--- src/rtl/exec_pkg.sv ---
// Shared encodings for the execute stage: op codes, flag bit positions, FSM states.
package exec_pkg;

  localparam logic [2:0] EXEC_OP_ADD  = 3'd0;
  localparam logic [2:0] EXEC_OP_SUB  = 3'd1;
  localparam logic [2:0] EXEC_OP_AND  = 3'd2;
  localparam logic [2:0] EXEC_OP_OR   = 3'd3;
  localparam logic [2:0] EXEC_OP_XOR  = 3'd4;
  localparam logic [2:0] EXEC_OP_MUL  = 3'd5;
  localparam logic [2:0] EXEC_OP_DIVU = 3'd6;
  localparam logic [2:0] EXEC_OP_PASS = 3'd7;

  localparam int unsigned FLAG_Z = 0;
  localparam int unsigned FLAG_C = 1;
  localparam int unsigned FLAG_N = 2;
  localparam int unsigned FLAG_V = 3;
  localparam int unsigned FLAG_W = 4;

  localparam logic [1:0] ST_IDLE = 2'd0;
  localparam logic [1:0] ST_CALC = 2'd1;
  localparam logic [1:0] ST_DONE = 2'd2;

  function automatic logic is_muldiv(input logic [2:0] op);
    return (op == EXEC_OP_MUL) || (op == EXEC_OP_DIVU);
  endfunction

endpackage

--- src/rtl/exec_iter_muldiv.sv ---
// Iterative unsigned shift-add multiplier / restoring divider, one bit per i_step.
// Result is {hi, lo}: product for multiply, {remainder, quotient} for divide.
module exec_iter_muldiv #(
  parameter int unsigned DATA_WIDTH = 8
) (
  input  logic                      clock,
  input  logic                      reset,
  input  logic                      i_start,
  input  logic                      i_step,
  input  logic                      i_div,
  input  logic [DATA_WIDTH-1:0]     i_a,
  input  logic [DATA_WIDTH-1:0]     i_b,
  output logic                      o_last_c,
  output logic [2*DATA_WIDTH-1:0]   o_result
);

  localparam int unsigned W     = DATA_WIDTH;
  localparam int unsigned CNT_W = (W > 1) ? $clog2(W) : 1;

  logic [W-1:0]     r_hi;
  logic [W-1:0]     r_lo;
  logic [W-1:0]     r_b;
  logic             r_div;
  logic [CNT_W-1:0] r_count;

  logic [W:0]       w_shift;
  logic [W:0]       w_trial;
  logic [W:0]       w_madd;
  logic [W-1:0]     w_hi_nxt;
  logic [W-1:0]     w_lo_nxt;

  // Divide shifts the dividend MSB into the remainder; multiply adds under lo[0].
  assign w_shift = {r_hi, r_lo[W-1]};
  assign w_trial = w_shift - {1'b0, r_b};
  assign w_madd  = {1'b0, r_hi} + {1'b0, r_b & {W{r_lo[0]}}};

  always_comb begin
    w_hi_nxt = r_hi;
    w_lo_nxt = r_lo;
    if (r_div) begin
      if (!w_trial[W]) begin
        w_hi_nxt = w_trial[W-1:0];
        w_lo_nxt = {r_lo[W-2:0], 1'b1};
      end else begin
        w_hi_nxt = w_shift[W-1:0];
        w_lo_nxt = {r_lo[W-2:0], 1'b0};
      end
    end else begin
      {w_hi_nxt, w_lo_nxt} = {w_madd, r_lo[W-1:1]};
    end
  end

  always_ff @(posedge clock or posedge reset) begin
    if (reset) begin
      r_hi    <= '0;
      r_lo    <= '0;
      r_b     <= '0;
      r_div   <= 1'b0;
      r_count <= '0;
    end else if (i_start) begin
      r_hi    <= '0;
      r_lo    <= i_a;
      r_b     <= i_b;
      r_div   <= i_div;
      r_count <= '0;
    end else if (i_step) begin
      r_hi    <= w_hi_nxt;
      r_lo    <= w_lo_nxt;
      r_count <= r_count + CNT_W'(1);
    end
  end

  assign o_last_c = (r_count == CNT_W'(W - 1));
  assign o_result = {r_hi, r_lo};

endmodule

--- src/rtl/execute_multicycle.sv ---
// Execute stage: forwarding mux, single-cycle ALU, valid/ready FSM and flags register.
// Define EXEC_MULDIV_EN to build the iterative multiply/divide unit for ops 5/6.
module execute_multicycle
  import exec_pkg::*;
#(
  parameter int unsigned DATA_WIDTH  = 8,
  parameter int unsigned FWD_SOURCES = 3,
  parameter int unsigned SEL_WIDTH   = $clog2(FWD_SOURCES)
) (
  input  logic                              clock,
  input  logic                              reset,
  input  logic                              in_valid,
  output logic                              in_ready,
  input  logic [2:0]                        op,
  input  logic                              invert_top,
  input  logic [SEL_WIDTH-1:0]              sel_top,
  input  logic [SEL_WIDTH-1:0]              sel_bot,
  input  logic [FWD_SOURCES*DATA_WIDTH-1:0] fwd_top,
  input  logic [FWD_SOURCES*DATA_WIDTH-1:0] fwd_bot,
  output logic                              out_valid,
  input  logic                              out_ready,
  output logic [2*DATA_WIDTH-1:0]           result,
  output logic [FLAG_W-1:0]                 flags_out,
  output logic [FLAG_W-1:0]                 flags_cur,
  output logic                              busy
);

  localparam int unsigned W  = DATA_WIDTH;
  localparam int unsigned W1 = W + 1;

  logic [1:0]          r_state;
  logic [1:0]          w_state_nxt;
  logic                r_out_valid;
  logic [2*W-1:0]      r_result;
  logic [FLAG_W-1:0]   r_flags_out;
  logic [FLAG_W-1:0]   r_flags_cur;
  logic                r_busy;

  logic [W-1:0]        w_top;
  logic [W-1:0]        w_bot;
  logic [W:0]          w_add;
  logic [W:0]          w_sub;
  logic [2*W-1:0]      w_alu_res;
  logic [FLAG_W-1:0]   w_alu_flg;
  logic [2*W-1:0]      w_md_res;
  logic [FLAG_W-1:0]   w_md_flg;
  logic                w_accept;
  logic                w_multi;
  logic                w_last;

  // Out-of-range selects yield zero.
  always_comb begin
    w_top = '0;
    w_bot = '0;
    for (int k = 0; k < FWD_SOURCES; k++) begin
      if (sel_top == SEL_WIDTH'(k)) w_top = fwd_top[k*W +: W];
      if (sel_bot == SEL_WIDTH'(k)) w_bot = fwd_bot[k*W +: W];
    end
    w_top = w_top ^ {W{invert_top}};
  end

  assign w_add = {1'b0, w_top} + {1'b0, w_bot};
  assign w_sub = {1'b0, w_top} + {1'b0, ~w_bot} + W1'(1);

  // Ops 5/6 fall to the default arm only when the iterative unit is absent.
  always_comb begin
    w_alu_res = '0;
    w_alu_flg = '0;
    case (op)
      EXEC_OP_ADD: begin
        w_alu_res[W-1:0]  = w_add[W-1:0];
        w_alu_flg[FLAG_C] = w_add[W];
        w_alu_flg[FLAG_V] = (w_top[W-1] == w_bot[W-1]) && (w_add[W-1] != w_top[W-1]);
      end
      EXEC_OP_SUB: begin
        w_alu_res[W-1:0]  = w_sub[W-1:0];
        w_alu_flg[FLAG_C] = w_sub[W];
        w_alu_flg[FLAG_V] = (w_top[W-1] != w_bot[W-1]) && (w_sub[W-1] != w_top[W-1]);
      end
      EXEC_OP_AND:  w_alu_res[W-1:0] = w_top & w_bot;
      EXEC_OP_OR:   w_alu_res[W-1:0] = w_top | w_bot;
      EXEC_OP_XOR:  w_alu_res[W-1:0] = w_top ^ w_bot;
      EXEC_OP_PASS: w_alu_res = {w_top, w_bot};
      default:      w_alu_flg[FLAG_V] = 1'b1;
    endcase
    w_alu_flg[FLAG_Z] = (w_alu_res[W-1:0] == '0);
    w_alu_flg[FLAG_N] = w_alu_res[W-1];
  end

  assign in_ready = (r_state == ST_IDLE) && (!r_out_valid || out_ready);
  assign w_accept = in_valid && in_ready;

`ifdef EXEC_MULDIV_EN
  logic r_is_div;
  logic r_div_zero;

  assign w_multi = is_muldiv(op);

  always_ff @(posedge clock or posedge reset) begin
    if (reset) begin
      r_is_div   <= 1'b0;
      r_div_zero <= 1'b0;
    end else if (w_accept && w_multi) begin
      r_is_div   <= (op == EXEC_OP_DIVU);
      r_div_zero <= (w_bot == '0);
    end
  end

  exec_iter_muldiv #(
    .DATA_WIDTH (W)
  ) u_iter (
    .clock    (clock),
    .reset    (reset),
    .i_start  (w_accept && w_multi),
    .i_step   (r_state == ST_CALC),
    .i_div    (op == EXEC_OP_DIVU),
    .i_a      (w_top),
    .i_b      (w_bot),
    .o_last_c (w_last),
    .o_result (w_md_res)
  );

  // MUL zero tests the full product; divide-by-zero reports through V.
  always_comb begin
    w_md_flg         = '0;
    w_md_flg[FLAG_N] = w_md_res[W-1];
    if (r_is_div) begin
      w_md_flg[FLAG_Z] = (w_md_res[W-1:0] == '0);
      w_md_flg[FLAG_V] = r_div_zero;
    end else begin
      w_md_flg[FLAG_Z] = (w_md_res == '0);
      w_md_flg[FLAG_V] = |w_md_res[2*W-1:W];
    end
  end
`else
  assign w_multi  = 1'b0;
  assign w_last   = 1'b0;
  assign w_md_res = '0;
  assign w_md_flg = '0;
`endif

  always_comb begin
    w_state_nxt = r_state;
    case (r_state)
      ST_IDLE: if (w_accept && w_multi) w_state_nxt = ST_CALC;
      ST_CALC: if (w_last) w_state_nxt = ST_DONE;
      ST_DONE: w_state_nxt = ST_IDLE;
      default: w_state_nxt = ST_IDLE;
    endcase
  end

  always_ff @(posedge clock or posedge reset) begin
    if (reset) r_state <= ST_IDLE;
    else       r_state <= w_state_nxt;
  end

  // PASS leaves both flag registers untouched.
  always_ff @(posedge clock or posedge reset) begin
    if (reset) begin
      r_out_valid <= 1'b0;
      r_result    <= '0;
      r_flags_out <= '0;
      r_flags_cur <= '0;
      r_busy      <= 1'b0;
    end else begin
      if (w_accept && !w_multi) begin
        r_out_valid <= 1'b1;
        r_result    <= w_alu_res;
        if (op != EXEC_OP_PASS) begin
          r_flags_out <= w_alu_flg;
          r_flags_cur <= w_alu_flg;
        end
      end else if (r_state == ST_DONE) begin
        r_out_valid <= 1'b1;
        r_result    <= w_md_res;
        r_flags_out <= w_md_flg;
        r_flags_cur <= w_md_flg;
      end else if (out_ready) begin
        r_out_valid <= 1'b0;
      end
      r_busy <= (w_state_nxt != ST_IDLE);
    end
  end

  assign out_valid = r_out_valid;
  assign result    = r_result;
  assign flags_out = r_flags_out;
  assign flags_cur = r_flags_cur;
  assign busy      = r_busy;

endmodule
--- config.mk ---
export PLATFORM = asap7
export DESIGN_NAME = execute_multicycle
export DESIGN_NICKNAME = d
export VERILOG_FILES = /design/src/rtl/exec_pkg.sv /design/src/rtl/exec_iter_muldiv.sv /design/src/rtl/execute_multicycle.sv
export SDC_FILE = /design/constraint.sdc
export NUM_CORES = 1
export LEC_CHECK = 0
export ABC_AREA = 1
export BUFFER_PORTS_ARGS = -buffer_cell BUFx4_ASAP7_75t_R
export CAP_MARGIN = 20
export CORE_MARGIN = 2
export CORE_UTILIZATION = 56
export CORNER = BC
export DETAILED_ROUTE_END_ITERATION = 10
export PLACE_DENSITY = 0.83
export REMOVE_ABC_BUFFERS = 1
export SLEW_MARGIN = 25
export SYNTH_ARGS = -nofsm -noshare
export SYNTH_HDL_FRONTEND = slang
export SYNTH_SLANG_ARGS = --single-unit
--- constraint.sdc ---
# times in ps, capacitances in fF
create_clock -name clock -period 650 [get_ports clock]
set_input_delay 130 -clock clock [delete_from_list [all_inputs] [get_ports clock]]
set_output_delay 130 -clock clock [all_outputs]
set_load 2 [all_outputs]
## Word-level counts from Yosys, hierarchy flattened

Index checks and enable logic that the tools add are counted.

| operators by class | value |
|---|---|
| mux-type cells | 19 |
| add/subtract/negate cells | 3 |
| reduce and logical (&&, ||, !) cells | 17 |
| eq/ne operators | 17 |
| bitwise gates (word level) | 5 |

Operators with widths:

| kind | number |
|---|---|
| 2-to-1 mux 8 bit | 7 |
| one-hot mux 8 bit (6 select lines) | 1 |
| 2-to-1 mux 16 bit | 2 |
| adder 8 x 8 -> 9 bit | 2 |
| XOR 8 bit | 2 |
| 2-to-1 mux 4 bit | 3 |
| adder 9 x 1 -> 9 bit (second input constant) | 1 |
| AND 8 bit | 1 |
| logical NOT 8 bit | 1 |
| inverter 8 bit | 1 |
| OR 8 bit | 1 |
| == test 2 x 1 -> 1 bit (second input constant) | 3 |
| == test 2 bit (second input constant) | 3 |
| == test 3 x 2 -> 1 bit (second input constant) | 2 |
| == test 3 bit (second input constant) | 2 |
| logical NOT 2 bit | 3 |
| logical AND 1 bit | 4 |
| nonzero test 2 bit | 2 |
| OR reduction 4 bit | 1 |
| == test 3 x 1 -> 1 bit (second input constant) | 1 |
| logical NOT 3 bit | 1 |
| 2-to-1 mux 1 bit | 3 |
| != test 1 bit | 3 |
| != test 3 bit (second input constant) | 1 |
| 10 further kinds | 10 |

| word-level totals | value |
|---|---|
| logic and storage cells | 66 |
| output and inout port bits | 27 |
| input bits | 60 |
| flip-flop bits (word level) | 24 |

## Depth between registers and ports, before layout

Gate-level depths: netlist (run 1).

| logic depth | value |
|---|---|
| word-level depth | 12 |
| depth in mapped cells | 23 |
| gate-level depth less buffers | 22 |

## Least setup slack after synthesis (run 1)

Ideal clock, no wire load.

| path | value |
|---|---|
| path kind | input port to flip-flop |
| from | input port invert_top |
| to | register r_flags_cur[0] (netlist: flags_cur[0]) |
| buffers on the path | 2 |
| required time | 634.9 ps |
| slack | 144.3 ps |
| arrival time | 490.6 ps |
| cell stages on the path | 19 |
| cells stage by stage | BUFx3 > INVx1 > BUFx3 > XOR2x2 > FAx1 > FAx1 > INVx1 > MAJx2 > OAI21x1 > NAND2x1 > OA21x2 > FAx1 > AND2x2 > AO21x1 > NOR2x1 > NAND2x1 > AOI21x1 > NAND2x1 > OAI21x1 |

| on the way | value |
|---|---|
| longest elaborated chain between the ends | 7 |
| elaborated cells between the ends (all ways) | 11 |
| classes of those cells | add/sub (3); mux (3); bitwise (4); reduce/logical (1) |

RTL lines:

| what | line | text |
|---|---|---|
| start: declaration | execute_multicycle.sv:15 | `input logic invert_top,` |
| XOR 8 bit (*) | execute_multicycle.sv:59 | `w_top = w_top ^ {W{invert_top}};` |
| adder 8 x 8 -> 9 bit | execute_multicycle.sv:63 | `assign w_sub = {1'b0, w_top} + {1'b0, ~w_bot} + W1'(1);` |
| adder 9 x 1 -> 9 bit | execute_multicycle.sv:63 |  |
| one-hot mux 8 bit (6 select lines) (*) | execute_multicycle.sv:69 | `case (op)` |
| logical NOT 8 bit (*) | execute_multicycle.sv:86 | `w_alu_flg[FLAG_Z] = (w_alu_res[W-1:0] == '0);` |
| 2-to-1 mux 4 bit (*) | execute_multicycle.sv:169 | `if (op != EXEC_OP_PASS) begin` |
| 2-to-1 mux 4 bit (*) | execute_multicycle.sv:166 | `if (w_accept && !w_multi) begin` |
| end signal: assignment | execute_multicycle.sv:171 | `r_flags_cur <= w_alu_flg;` |
| end signal: assignment | execute_multicycle.sv:177 | `r_flags_cur <= w_md_flg;` |
| end: declaration | execute_multicycle.sv:36 | `logic [FLAG_W-1:0] r_flags_cur;` |

Every way passes the cells marked *; elsewhere a longest branch is shown, timed or not. The select of a mux whose other input is x is not followed.
A chain may end at the register's enable or synchronous reset.

## Final worst setup path (run 1)

| path | value |
|---|---|
| from | input port sel_top[1] |
| to | register r_flags_cur[0] (netlist: flags_cur[0]) |

| on the way | value |
|---|---|
| longest elaborated chain between the ends | 11 |
| elaborated cells between the ends (all ways) | 17 |
| classes of those cells | add/sub (3); eq/ne (2); mux (6); bitwise (4); reduce/logical (2) |

RTL lines:

| what | line | text |
|---|---|---|
| start: declaration | execute_multicycle.sv:16 | `input logic [SEL_WIDTH-1:0] sel_top,` |
| logical NOT 2 bit | execute_multicycle.sv:56 | `if (sel_top == SEL_WIDTH'(k)) w_top = fwd_top[k*W +: W];` |
| 2-to-1 mux 8 bit (2 in a row) | execute_multicycle.sv:56 |  |
| 2-to-1 mux 8 bit (*) | execute_multicycle.sv:56 |  |
| XOR 8 bit (*) | execute_multicycle.sv:59 |  |
| adder 8 x 8 -> 9 bit | execute_multicycle.sv:63 |  |
| adder 9 x 1 -> 9 bit | execute_multicycle.sv:63 |  |
| one-hot mux 8 bit (6 select lines) (*) | execute_multicycle.sv:69 |  |
| logical NOT 8 bit (*) | execute_multicycle.sv:86 |  |
| 2-to-1 mux 4 bit (*) | execute_multicycle.sv:169 |  |
| 2-to-1 mux 4 bit (*) | execute_multicycle.sv:166 |  |

Marked as above.

==> metrics, run 1 <==
Root Buffer=BUFx2; total power=about 0.24 mW; final core occ=around 71%; Setup WS pre-CTS=110 ps; worst skew pair latency=36 ps; post-route minimum period=503 ps; Die Wd=13.1 um; Critical Path AT=526 ps; Multi-input gate area=33.0 sq um; cells after synthesis=425; area leader, netlist=DFFASRHQNx1; gpl congestion=0.621; Fin Setup TNS=0 ps; port bufs=86; combinational fraction of design power=67.1%; WL M2=between 300 and 400 um; Critical Path Start Type=input port; drt wl/cell=approximately 1.8 um; Pre-antenna DRT Iters=3; Mapped Area=roughly 47 sq um; CTS sink count=22; DRC violations left=0; Clock transition at path regs=28 ps; Lkg Pwr=33.8 nW; setup violators final=0; IO Pins=87; syn avg cell area=0.110 sq um; post-CTS setup buffers=0; Detail Route Antenna Nets=0; Synth Flop Type=DFFASRHQNx1; Nets=590; Crit Path Category=input port to flop; Pwr Density=4140 nW/um^2; Initial Util=between 50% and 60%; Layout area overhead=23.1%; maximum vdd drop=1.37 mV; post-CTS resize count=0; most frequent cell after synthesis=INVx1; delay-heaviest family, CP=simple AND/OR/NAND/NOR gates; library cells used by synthesis=37; WL final=between 1 and 1.5 mm; slew margin rel.=58.3%; vias in the first global route=3,613; initial DRC count=between 70 and 80; post-synth top area share=17.8%; M3 wire len=491 um; HP Class=flop to flop; CTS tree=done; filler cell count=478; worst slew pin tran=134 ps; Seq pwr share=20.6%; Vias=between 3,000 and 4,000; Switch Pwr=0.112 mW; Cell Chain, Critical Path=BUFx4 > NOR2x2 > AND2x2 > AOI211x1 > XOR2x2 > NAND2x1 > FAx1 > FAx1 > INVx1 > MAJx2 > OAI21x1 > NAND2x1 > OA21x2 > FAx1 > AND2x2 > AO21x1 > NOR2x1 > NAND2x1 > AOI21x1 > NAND2x1 > OAI21x1; # diodes=0; GRT overflow=0; Total GRT Usage=7.30%; final cycle utilization of the critical path=77.3%; CORE AREA=approximately 80 sq um; CP max FO=11; CTS H-tree depth=1; clock network fraction of design power=between 10% and 20%; Seq. cell area=approximately 8.3 sq um; CTS Buf Count=3; Hold-fix buffers, CTS=0; crit end category=flop; clk_skew=2.24 ps; Max Slew Vio Count=0; first-pass GRT wire length=1.71 mm; layout cell share with drive strength beyond 1=28.8%; largest net degree at the start of global routing=23; Seq/Total Area, Yosys=17.8%; status=finished clean; Fmax achieved=approximately 2.0 GHz; Max Cap Viol=0; M4 wire len=101 um; unrepaired setup endpoints after global routing=no; clock buffer depth=2; Setup WS post-layout=147 ps; P_int=0.126 mW; CP max stage delay=32 ps; top cells by area, synth=DFFASRHQNx1 (18%), NAND2x1 (12%), AOI21x1 (10%); crit path buf inv count=2; Synth async-reset ratio=100%; FF+latch count, synth=22; top post-synthesis cells by count=INVx1 (78), NAND2x1 (63), AOI21x1 (40), NOR2x1 (35), OAI21x1 (30); die area=173 sq um; Final Hold Viols=0; Rows=33; die height=13.1 um; most frequent CP cell=NAND2x1; WP data required=673 ps; CP max stage cell=FAx1; Synthesis Warnings=1; switching share of power=47.2%; dpl hpwl=961 um; Vias per Instance=6.31
-- logic make-up (layout without fill, tap and decap cells) --
group | after synthesis | in the layout | synth area share, %
AOI/OAI and AO/OA | 125 | 125 | 30.2
xor gates and xnor gates | 6 | 6 | 2.09
and+or+nand+nor | 164 | 164 | 35.9
adders and majority gates | 6 | 6 | 2.46
other | 1 | 22 | 0.0935
DFF | 22 | 22 | 17.8
buffers and inverters | 101 | 179 | 11.5
-- state kept, by name, indices dropped and copies added (netlist names) --
name       cells
result        16
flags_cur      4
out_valid      1
r_state        1
-- worst reg2reg max path: stages, from the launching register on --
cell	delay, ps
DFFASRHQNx1	47
INVx1	10
AO21x1	17
INVx1	13
AND2x2	36
INVx1	43
AO21x1	27
AOI21x1	12
OAI21x1	13
NOR2x1	11
NAND2x1	8
NOR2x1	11
NAND3x1	10
OAI21x1	10
-- power by group through the flow --
| stage | combinational (mW) | sequential, mW | clock (mW) |
|---|---|---|---|
| floorplan | 0.118 | 0.0499 | 0 |
| global placement | 0.159 | 0.0501 | 0 |
| detailed placement | 0.161 | 0.0502 | 0 |
| CTS | 0.161 | 0.0490 | 0.0295 |
| global route | 0.167 | 0.0494 | 0.0310 |
| finish | 0.160 | 0.0490 | 0.0294 |
-- per-layer routing --
layer / vias to the layer above / global-route usage [%] / part of all wire (%)
M7: - / 0.231 / 0.29
M6: 2 / 0 / 0
M5: 4 / 2.65 / 5.5
M4: 56 / 2.61 / 9.6
M3: 203 / 14.6 / 47
M2: 1935 / 15.5 / 38
M1: 1521 / - / -
-- per-stage QoR --
step | instance area [sq um] | hold slack, ps | cells
after floorplan | 46.4 | 33.9 | 433
after global placement | 57.2 | 35.4 | 586
after detailed placement | 57.2 | 37.2 | 586
after CTS | 57.6 | 37.4 | 590
after global routing | 57.6 | 38.2 | 590
final | 57.6 | 36.4 | 590
-- area by class of cell --
class,count,area share [%]
Tap cell,66,3.34
Tie cell,22,1.67
Clock buffer,4,0.684
Multi-Input combinational cell,301,57.4
Sequential cell,22,14.5
Timing Repair Buffer,87,15.4
Inverter,88,7.06
-- final timing paths --
check	start	end	slack, ps	cells past startpoint
min in group asynchronous	reset	result[13]	128	2
worst max register to register	r_state[0]	flags_cur[0]	370	13
worst min-delay path	r_state[0]	r_state[0]	36	1
max in group asynchronous	reset	result[2]	500	2
worst min register to register	r_state[0]	r_state[0]	36	1
worst max-delay path	sel_top[1]	flags_cur[0]	147	21
-- cell usage in the layout (no fill, tap or decap), types with 7 or more instances in the layout --
| cell | count |
|---|---|
| BUFx4 | 86 |
| INVx1 | 78 |
| NAND2x1 | 63 |
| AOI21x1 | 40 |
| NOR2x1 | 35 |
| OAI21x1 | 30 |
| AO21x1 | 27 |
| DFFASRHQNx1 | 22 |
| TIEHIx1 | 22 |
| AND3x1 | 15 |
| AND2x2 | 12 |
| NAND2x2 | 11 |
| NAND3x1 | 9 |
| NOR2x2 | 7 |
| INVx2 | 7 |
| AO22x1 | 7 |
| NOR3x1 | 7 |
| OA21x2 | 7 |
Note: power is estimated with default switching activity, not from simulation.
==> run 2, diff against run 1 <==
==> constraint.sdc (replaced) <==
# times in ps, capacitances in fF
create_clock -name clock -period 520 [get_ports clock]
set_input_delay 104 -clock clock [delete_from_list [all_inputs] [get_ports clock]]
set_output_delay 104 -clock clock [all_outputs]
set_load 2 [all_outputs]
==> metrics, run 2 (same netlist as run 1, synthesis figures left out) <==
unrepaired setup endpoints after global routing=no; clock network fraction of design power=11.9%; Seq pwr share=roughly 20%; Cell Chain, Critical Path=BUFx4 > NOR2x2 > AND2x2 > AOI211x1 > XOR2x2 > NAND2x1 > FAx1 > FAx1 > INVx1 > MAJx2 > OAI21x1 > NAND2x1 > OA21x2 > FAx1 > AND2x2 > AO21x1 > NOR2x1 > NAND2x1 > AOI21x1 > NAND2x1 > OAI21x1; Max Slew Vio Count=0; WP data required=between 500 and 600 ps; Rows=33; Detail Route Antenna Nets=0; CP max stage delay=32 ps; dpl hpwl=just under 1 mm; Fmax achieved=2.17 GHz; drt wl/cell=1.81 um; max FFs per register=16; Nets=594; Total GRT Usage=7.60%; delay-heaviest family, CP=adder cells; Hold-fix buffers, CTS=0; total power=between 0.2 and 0.3 mW; Root Buffer=BUFx2; Inst Count DP=590; HP Class=flop to flop; IO Pins=87; post-CTS setup buffers=0; initial DRC count=between 70 and 80; Crit Path Category=input port to flop; status=finished clean; CORE AREA=about 81 sq um; WL final=1.08 mm; CTS H-tree depth=1; worst slew pin tran=135 ps; Lkg Pwr=34.0 nW; fin cells=594; Pre-antenna DRT Iters=4; first-pass GRT wire length=1.78 mm; Switch Pwr=0.141 mW; Initial Util=57.9%; die height=13.1 um; maximum vdd drop=1.83 mV; crit path buf inv count=2; DRC violations left=0; Clock transition at path regs=27 ps; # diodes=0; CTS tree=done; Hold Slack=35.3 ps; most frequent CP cell=NAND2x1; GRT overflow=0; port bufs=86; Layout area overhead=23.8%; Setup WS pre-CTS=around 23 ps; Max Cap Viol=0; Critical Path Start Type=input port; largest net degree at the start of global routing=23; commonest non-fill, non-tap cell in the layout=BUFx4; P_int=0.158 mW; setup violators final=0; switching share of power=47.0%; CP max FO=9; die area=173 sq um; Pwr Density=approximately 5200 nW/um^2; layout cell share with drive strength beyond 1=29.4%; CTS sink count=22; clk_skew=3.20 ps; commonest non-fill, non-tap cells in the layout=BUFx4 (86), INVx1 (78), NAND2x1 (63); clock buffer depth=2; post-route minimum period=461 ps; Fin Setup TNS=0 ps; CTS Buf Count=3; Vias=3,809; final cycle utilization of the critical path=about nine tenths; worst skew pair latency=about 35 ps; Vias per Instance=around 6.4; crit end category=flop; combinational fraction of design power=between 60% and 70%; post-CTS resize count=0; Final Hold Viols=0; Die Wd=13.1 um; CP max stage cell=FAx1; vias in the first global route=3,625; Setup WS post-layout=59.2 ps; Critical Path AT=482 ps; slew margin rel.=57.9%; gpl congestion=0.612
==> run 2: cell types whose count changed in the layout (fill, tap and decap cells not counted), sizes merged <==
cell  change
BUF       +4
==> run 2: final cells by class <==
| class | count | area, sq um |
|---|---|---|
| tie cells | 22 | 0.962 |
| fillers | 454 | 22.9 |
| flip-flops and latches | 22 | 8.34 |
| clock buffers | 4 | 0.394 |
| multi-input cells | 301 | 33.0 |
| inverters | 88 | 4.07 |
| well taps | 66 | 1.92 |
| repair buffers | 91 | 9.21 |
==> run 2: path summary, 6_finish.rpt <==
path                       cells after the start      endpoint  startpoint  slack [ps]
setup reg to reg                              13  flags_cur[0]  r_state[0]         243
hold reg to reg                                1    r_state[0]  r_state[0]          35
setup / recovery                              21  flags_cur[0]  sel_top[1]          59
hold / removal                                 1    r_state[0]  r_state[0]          35
min in group asynchronous                      2    r_state[0]       reset         101
max in group asynchronous                      2     result[2]       reset         394
==> run 2: worst reg2reg max path: cells and delay by family, from the launching register on <==
family | cells | stage delay [ps]
DFF | 1 | 46
AOI/OAI and AO/OA | 5 | 77
and+or+nand+nor | 5 | 77
buffers and inverters | 3 | 64
==> run 2: power by group through the flow <==
| stage | combinational [mW] | sequential, mW | clock (mW) |
|---|---|---|---|
| 2_1_floorplan | 0.147 | 0.0623 | 0 |
| 3_3_place_gp | 0.200 | 0.0627 | 0 |
| 3_5_place_dp | 0.202 | 0.0628 | 0 |
| 4_1_cts | 0.203 | 0.0613 | 0.0363 |
| 5_1_grt | 0.211 | 0.0617 | 0.0380 |
| 6_report | 0.202 | 0.0613 | 0.0357 |
==> run 2: routing by layer <==
metal | part of all wire, % | track usage (%) | up-vias | wire length [um]
M2 | 37 | 16.1 | 2015 | 394
M7 | 0 | 0 | - | 0
M3 | 50 | 15.9 | 214 | 541
M4 | 9.6 | 2.68 | 51 | 104
M1 | - | - | 1529 | -
M6 | 0 | 0 | 0 | 0
M5 | 3.5 | 1.91 | 0 | 38
==> run 2: stage by stage <==
step / area (sq um) / utilization, %
after floorplan: 46.4 / -
after global placement: 57.5 / 71.2
after detailed placement: 57.5 / 71.2
after CTS: 57.9 / 71.7
after global routing: 57.9 / 71.7
final: 57.9 / 71.7
==> run 3, diff against run 2 <==
--- a/config.mk
+++ b/config.mk
@@ -13,7 +13,6 @@
 export CORNER = BC
 export DETAILED_ROUTE_END_ITERATION = 10
 export PLACE_DENSITY = 0.83
-export REMOVE_ABC_BUFFERS = 1
 export SLEW_MARGIN = 25
 export SYNTH_ARGS = -nofsm -noshare
 export SYNTH_HDL_FRONTEND = slang
==> metrics, run 3 (same netlist as run 1, synthesis figures left out) <==
status=finished clean; first-pass GRT wire length=1.76 mm; WL final=roughly 1.0 mm; Worst R2R Path Depth=13; post-CTS setup buffers=0; largest net degree at the start of global routing=23; Cell Chain, Critical Path=BUFx4 > INVx5 > NOR2x2 > INVx2 > OAI21x1 > NOR2x1 > XOR2x2 > FAx1 > FAx1 > INVx1 > MAJx2 > OAI21x1 > NAND2x1 > OA21x2 > FAx1 > AND2x2 > AO21x1 > NOR2x1 > NAND2x1 > AOI21x1 > NAND2x1 > OAI21x1; dpl cell area=57.5 sq um; Layout area overhead=23.6%; Max Slew Vio Count=0; Fin Setup TNS=0 ps; Clock transition at path regs=27 ps; Rows=33; Root Buffer=BUFx2; Setup WS pre-CTS=24.1 ps; commonest non-fill, non-tap cells in the layout=BUFx4 (86), INVx1 (78), NAND2x1 (63); Total GRT Usage=under 10%; clock buffer depth=2; CP max stage delay=32 ps; crit end category=flop; unrepaired setup endpoints after global routing=no; Final Hold Viols=0; filler cell count=478; Seq. cell area=8.34 sq um; worst slew pin tran=around 130 ps; CP max FO=7; Lkg Pwr=34.0 nW; DRC violations left=0; die area=173 sq um; # diodes=0; drt wl/cell=1.77 um; crit path buf inv count=4; max FFs per register=16; slew margin rel.=59.2%; Vias=3,741; HP Class=flop to flop; maximum vdd drop=1.80 mV; Hold-fix buffers, CTS=0; post-route minimum period=461 ps; Vias per Instance=6.31; Critical Path AT=just under 500 ps; layout cell share with drive strength beyond 1=29.2%; Die Wd=13.1 um; gpl congestion=0.629; CTS Buf Count=3; Max Cap Viol=0; worst skew pair latency=35 ps; CP max stage cell=FAx1; reg-to-reg slack, setup=244 ps; Multi-input gate area=33.0 sq um; final instance area=57.9 sq um; delay-heaviest family, CP=adder cells; Critical Path Start Type=input port; CTS H-tree depth=1; Hold Slack=roughly 37 ps; final cycle utilization of the critical path=88.6%; clk_skew=3.37 ps; GRT overflow=0; WP depth=22; WP data required=~540 ps; Pre-antenna DRT Iters=2; CORE AREA=80.8 sq um; CTS tree=done; hold depth=1; commonest non-fill, non-tap cell in the layout=BUFx4; vias in the first global route=~3,700; CTS sink count=22; IO Pins=87; dpl hpwl=965 um; setup violators final=0; port bufs=86; initial DRC count=24; die height=13.1 um; Fmax achieved=2.17 GHz; Crit Path Category=input port to flop; Setup WS post-layout=59.4 ps; Nets=593; Pwr Density=about 5000 nW/um^2; Initial Util=between 50 and 60%; Detail Route Antenna Nets=0; post-CTS resize count=0
run 3: path summary, 6_finish.rpt:
| check | start | endpoint |
|---|---|---|
| min | r_state[0] | r_state[0] |
| min in group asynchronous | reset | r_state[0] |
| max reg2reg | r_state[0] | flags_cur[0] |
| max in group asynchronous | reset | flags_cur[3] |
| min reg2reg | r_state[0] | r_state[0] |
| max | sel_top[0] | flags_cur[0] |
run 3: report_power, final:
part	switching (mW)	total [mW]	internal, mW
logic	0.117	0.201	0.0845
registers	0.00402	0.0612	0.0572
clock network	0.0187	0.0352	0.0165
run 3: through the flow:
step,cells,utilization (%),power (mW)
floorplan,446,-,0.217
global placement,589,71.1,0.262
detailed placement,589,71.1,0.265
CTS,593,71.6,0.299
global route,593,71.6,0.310
finish,593,71.6,0.298
run 3: cell type report:
type | count | area share (%)
Inverter | 88 | 7.03
Clock buffer | 4 | 0.680
Timing Repair Buffer | 90 | 15.8
Multi-Input combinational cell | 301 | 57.1
Sequential cell | 22 | 14.4
Tie cell | 22 | 1.66
Tap cell | 66 | 3.33
run 3: routing by layer:
metal | vias up | wire length [um] | global-route usage, %
M6 | 0 | 0 | 0
M3 | 222 | 515 | 15.7
M4 | 46 | 115 | 2.77
M2 | 1944 | 372 | 15.4
M7 | - | 0 | 0
M1 | 1529 | - | -
M5 | 0 | 46 | 2.00
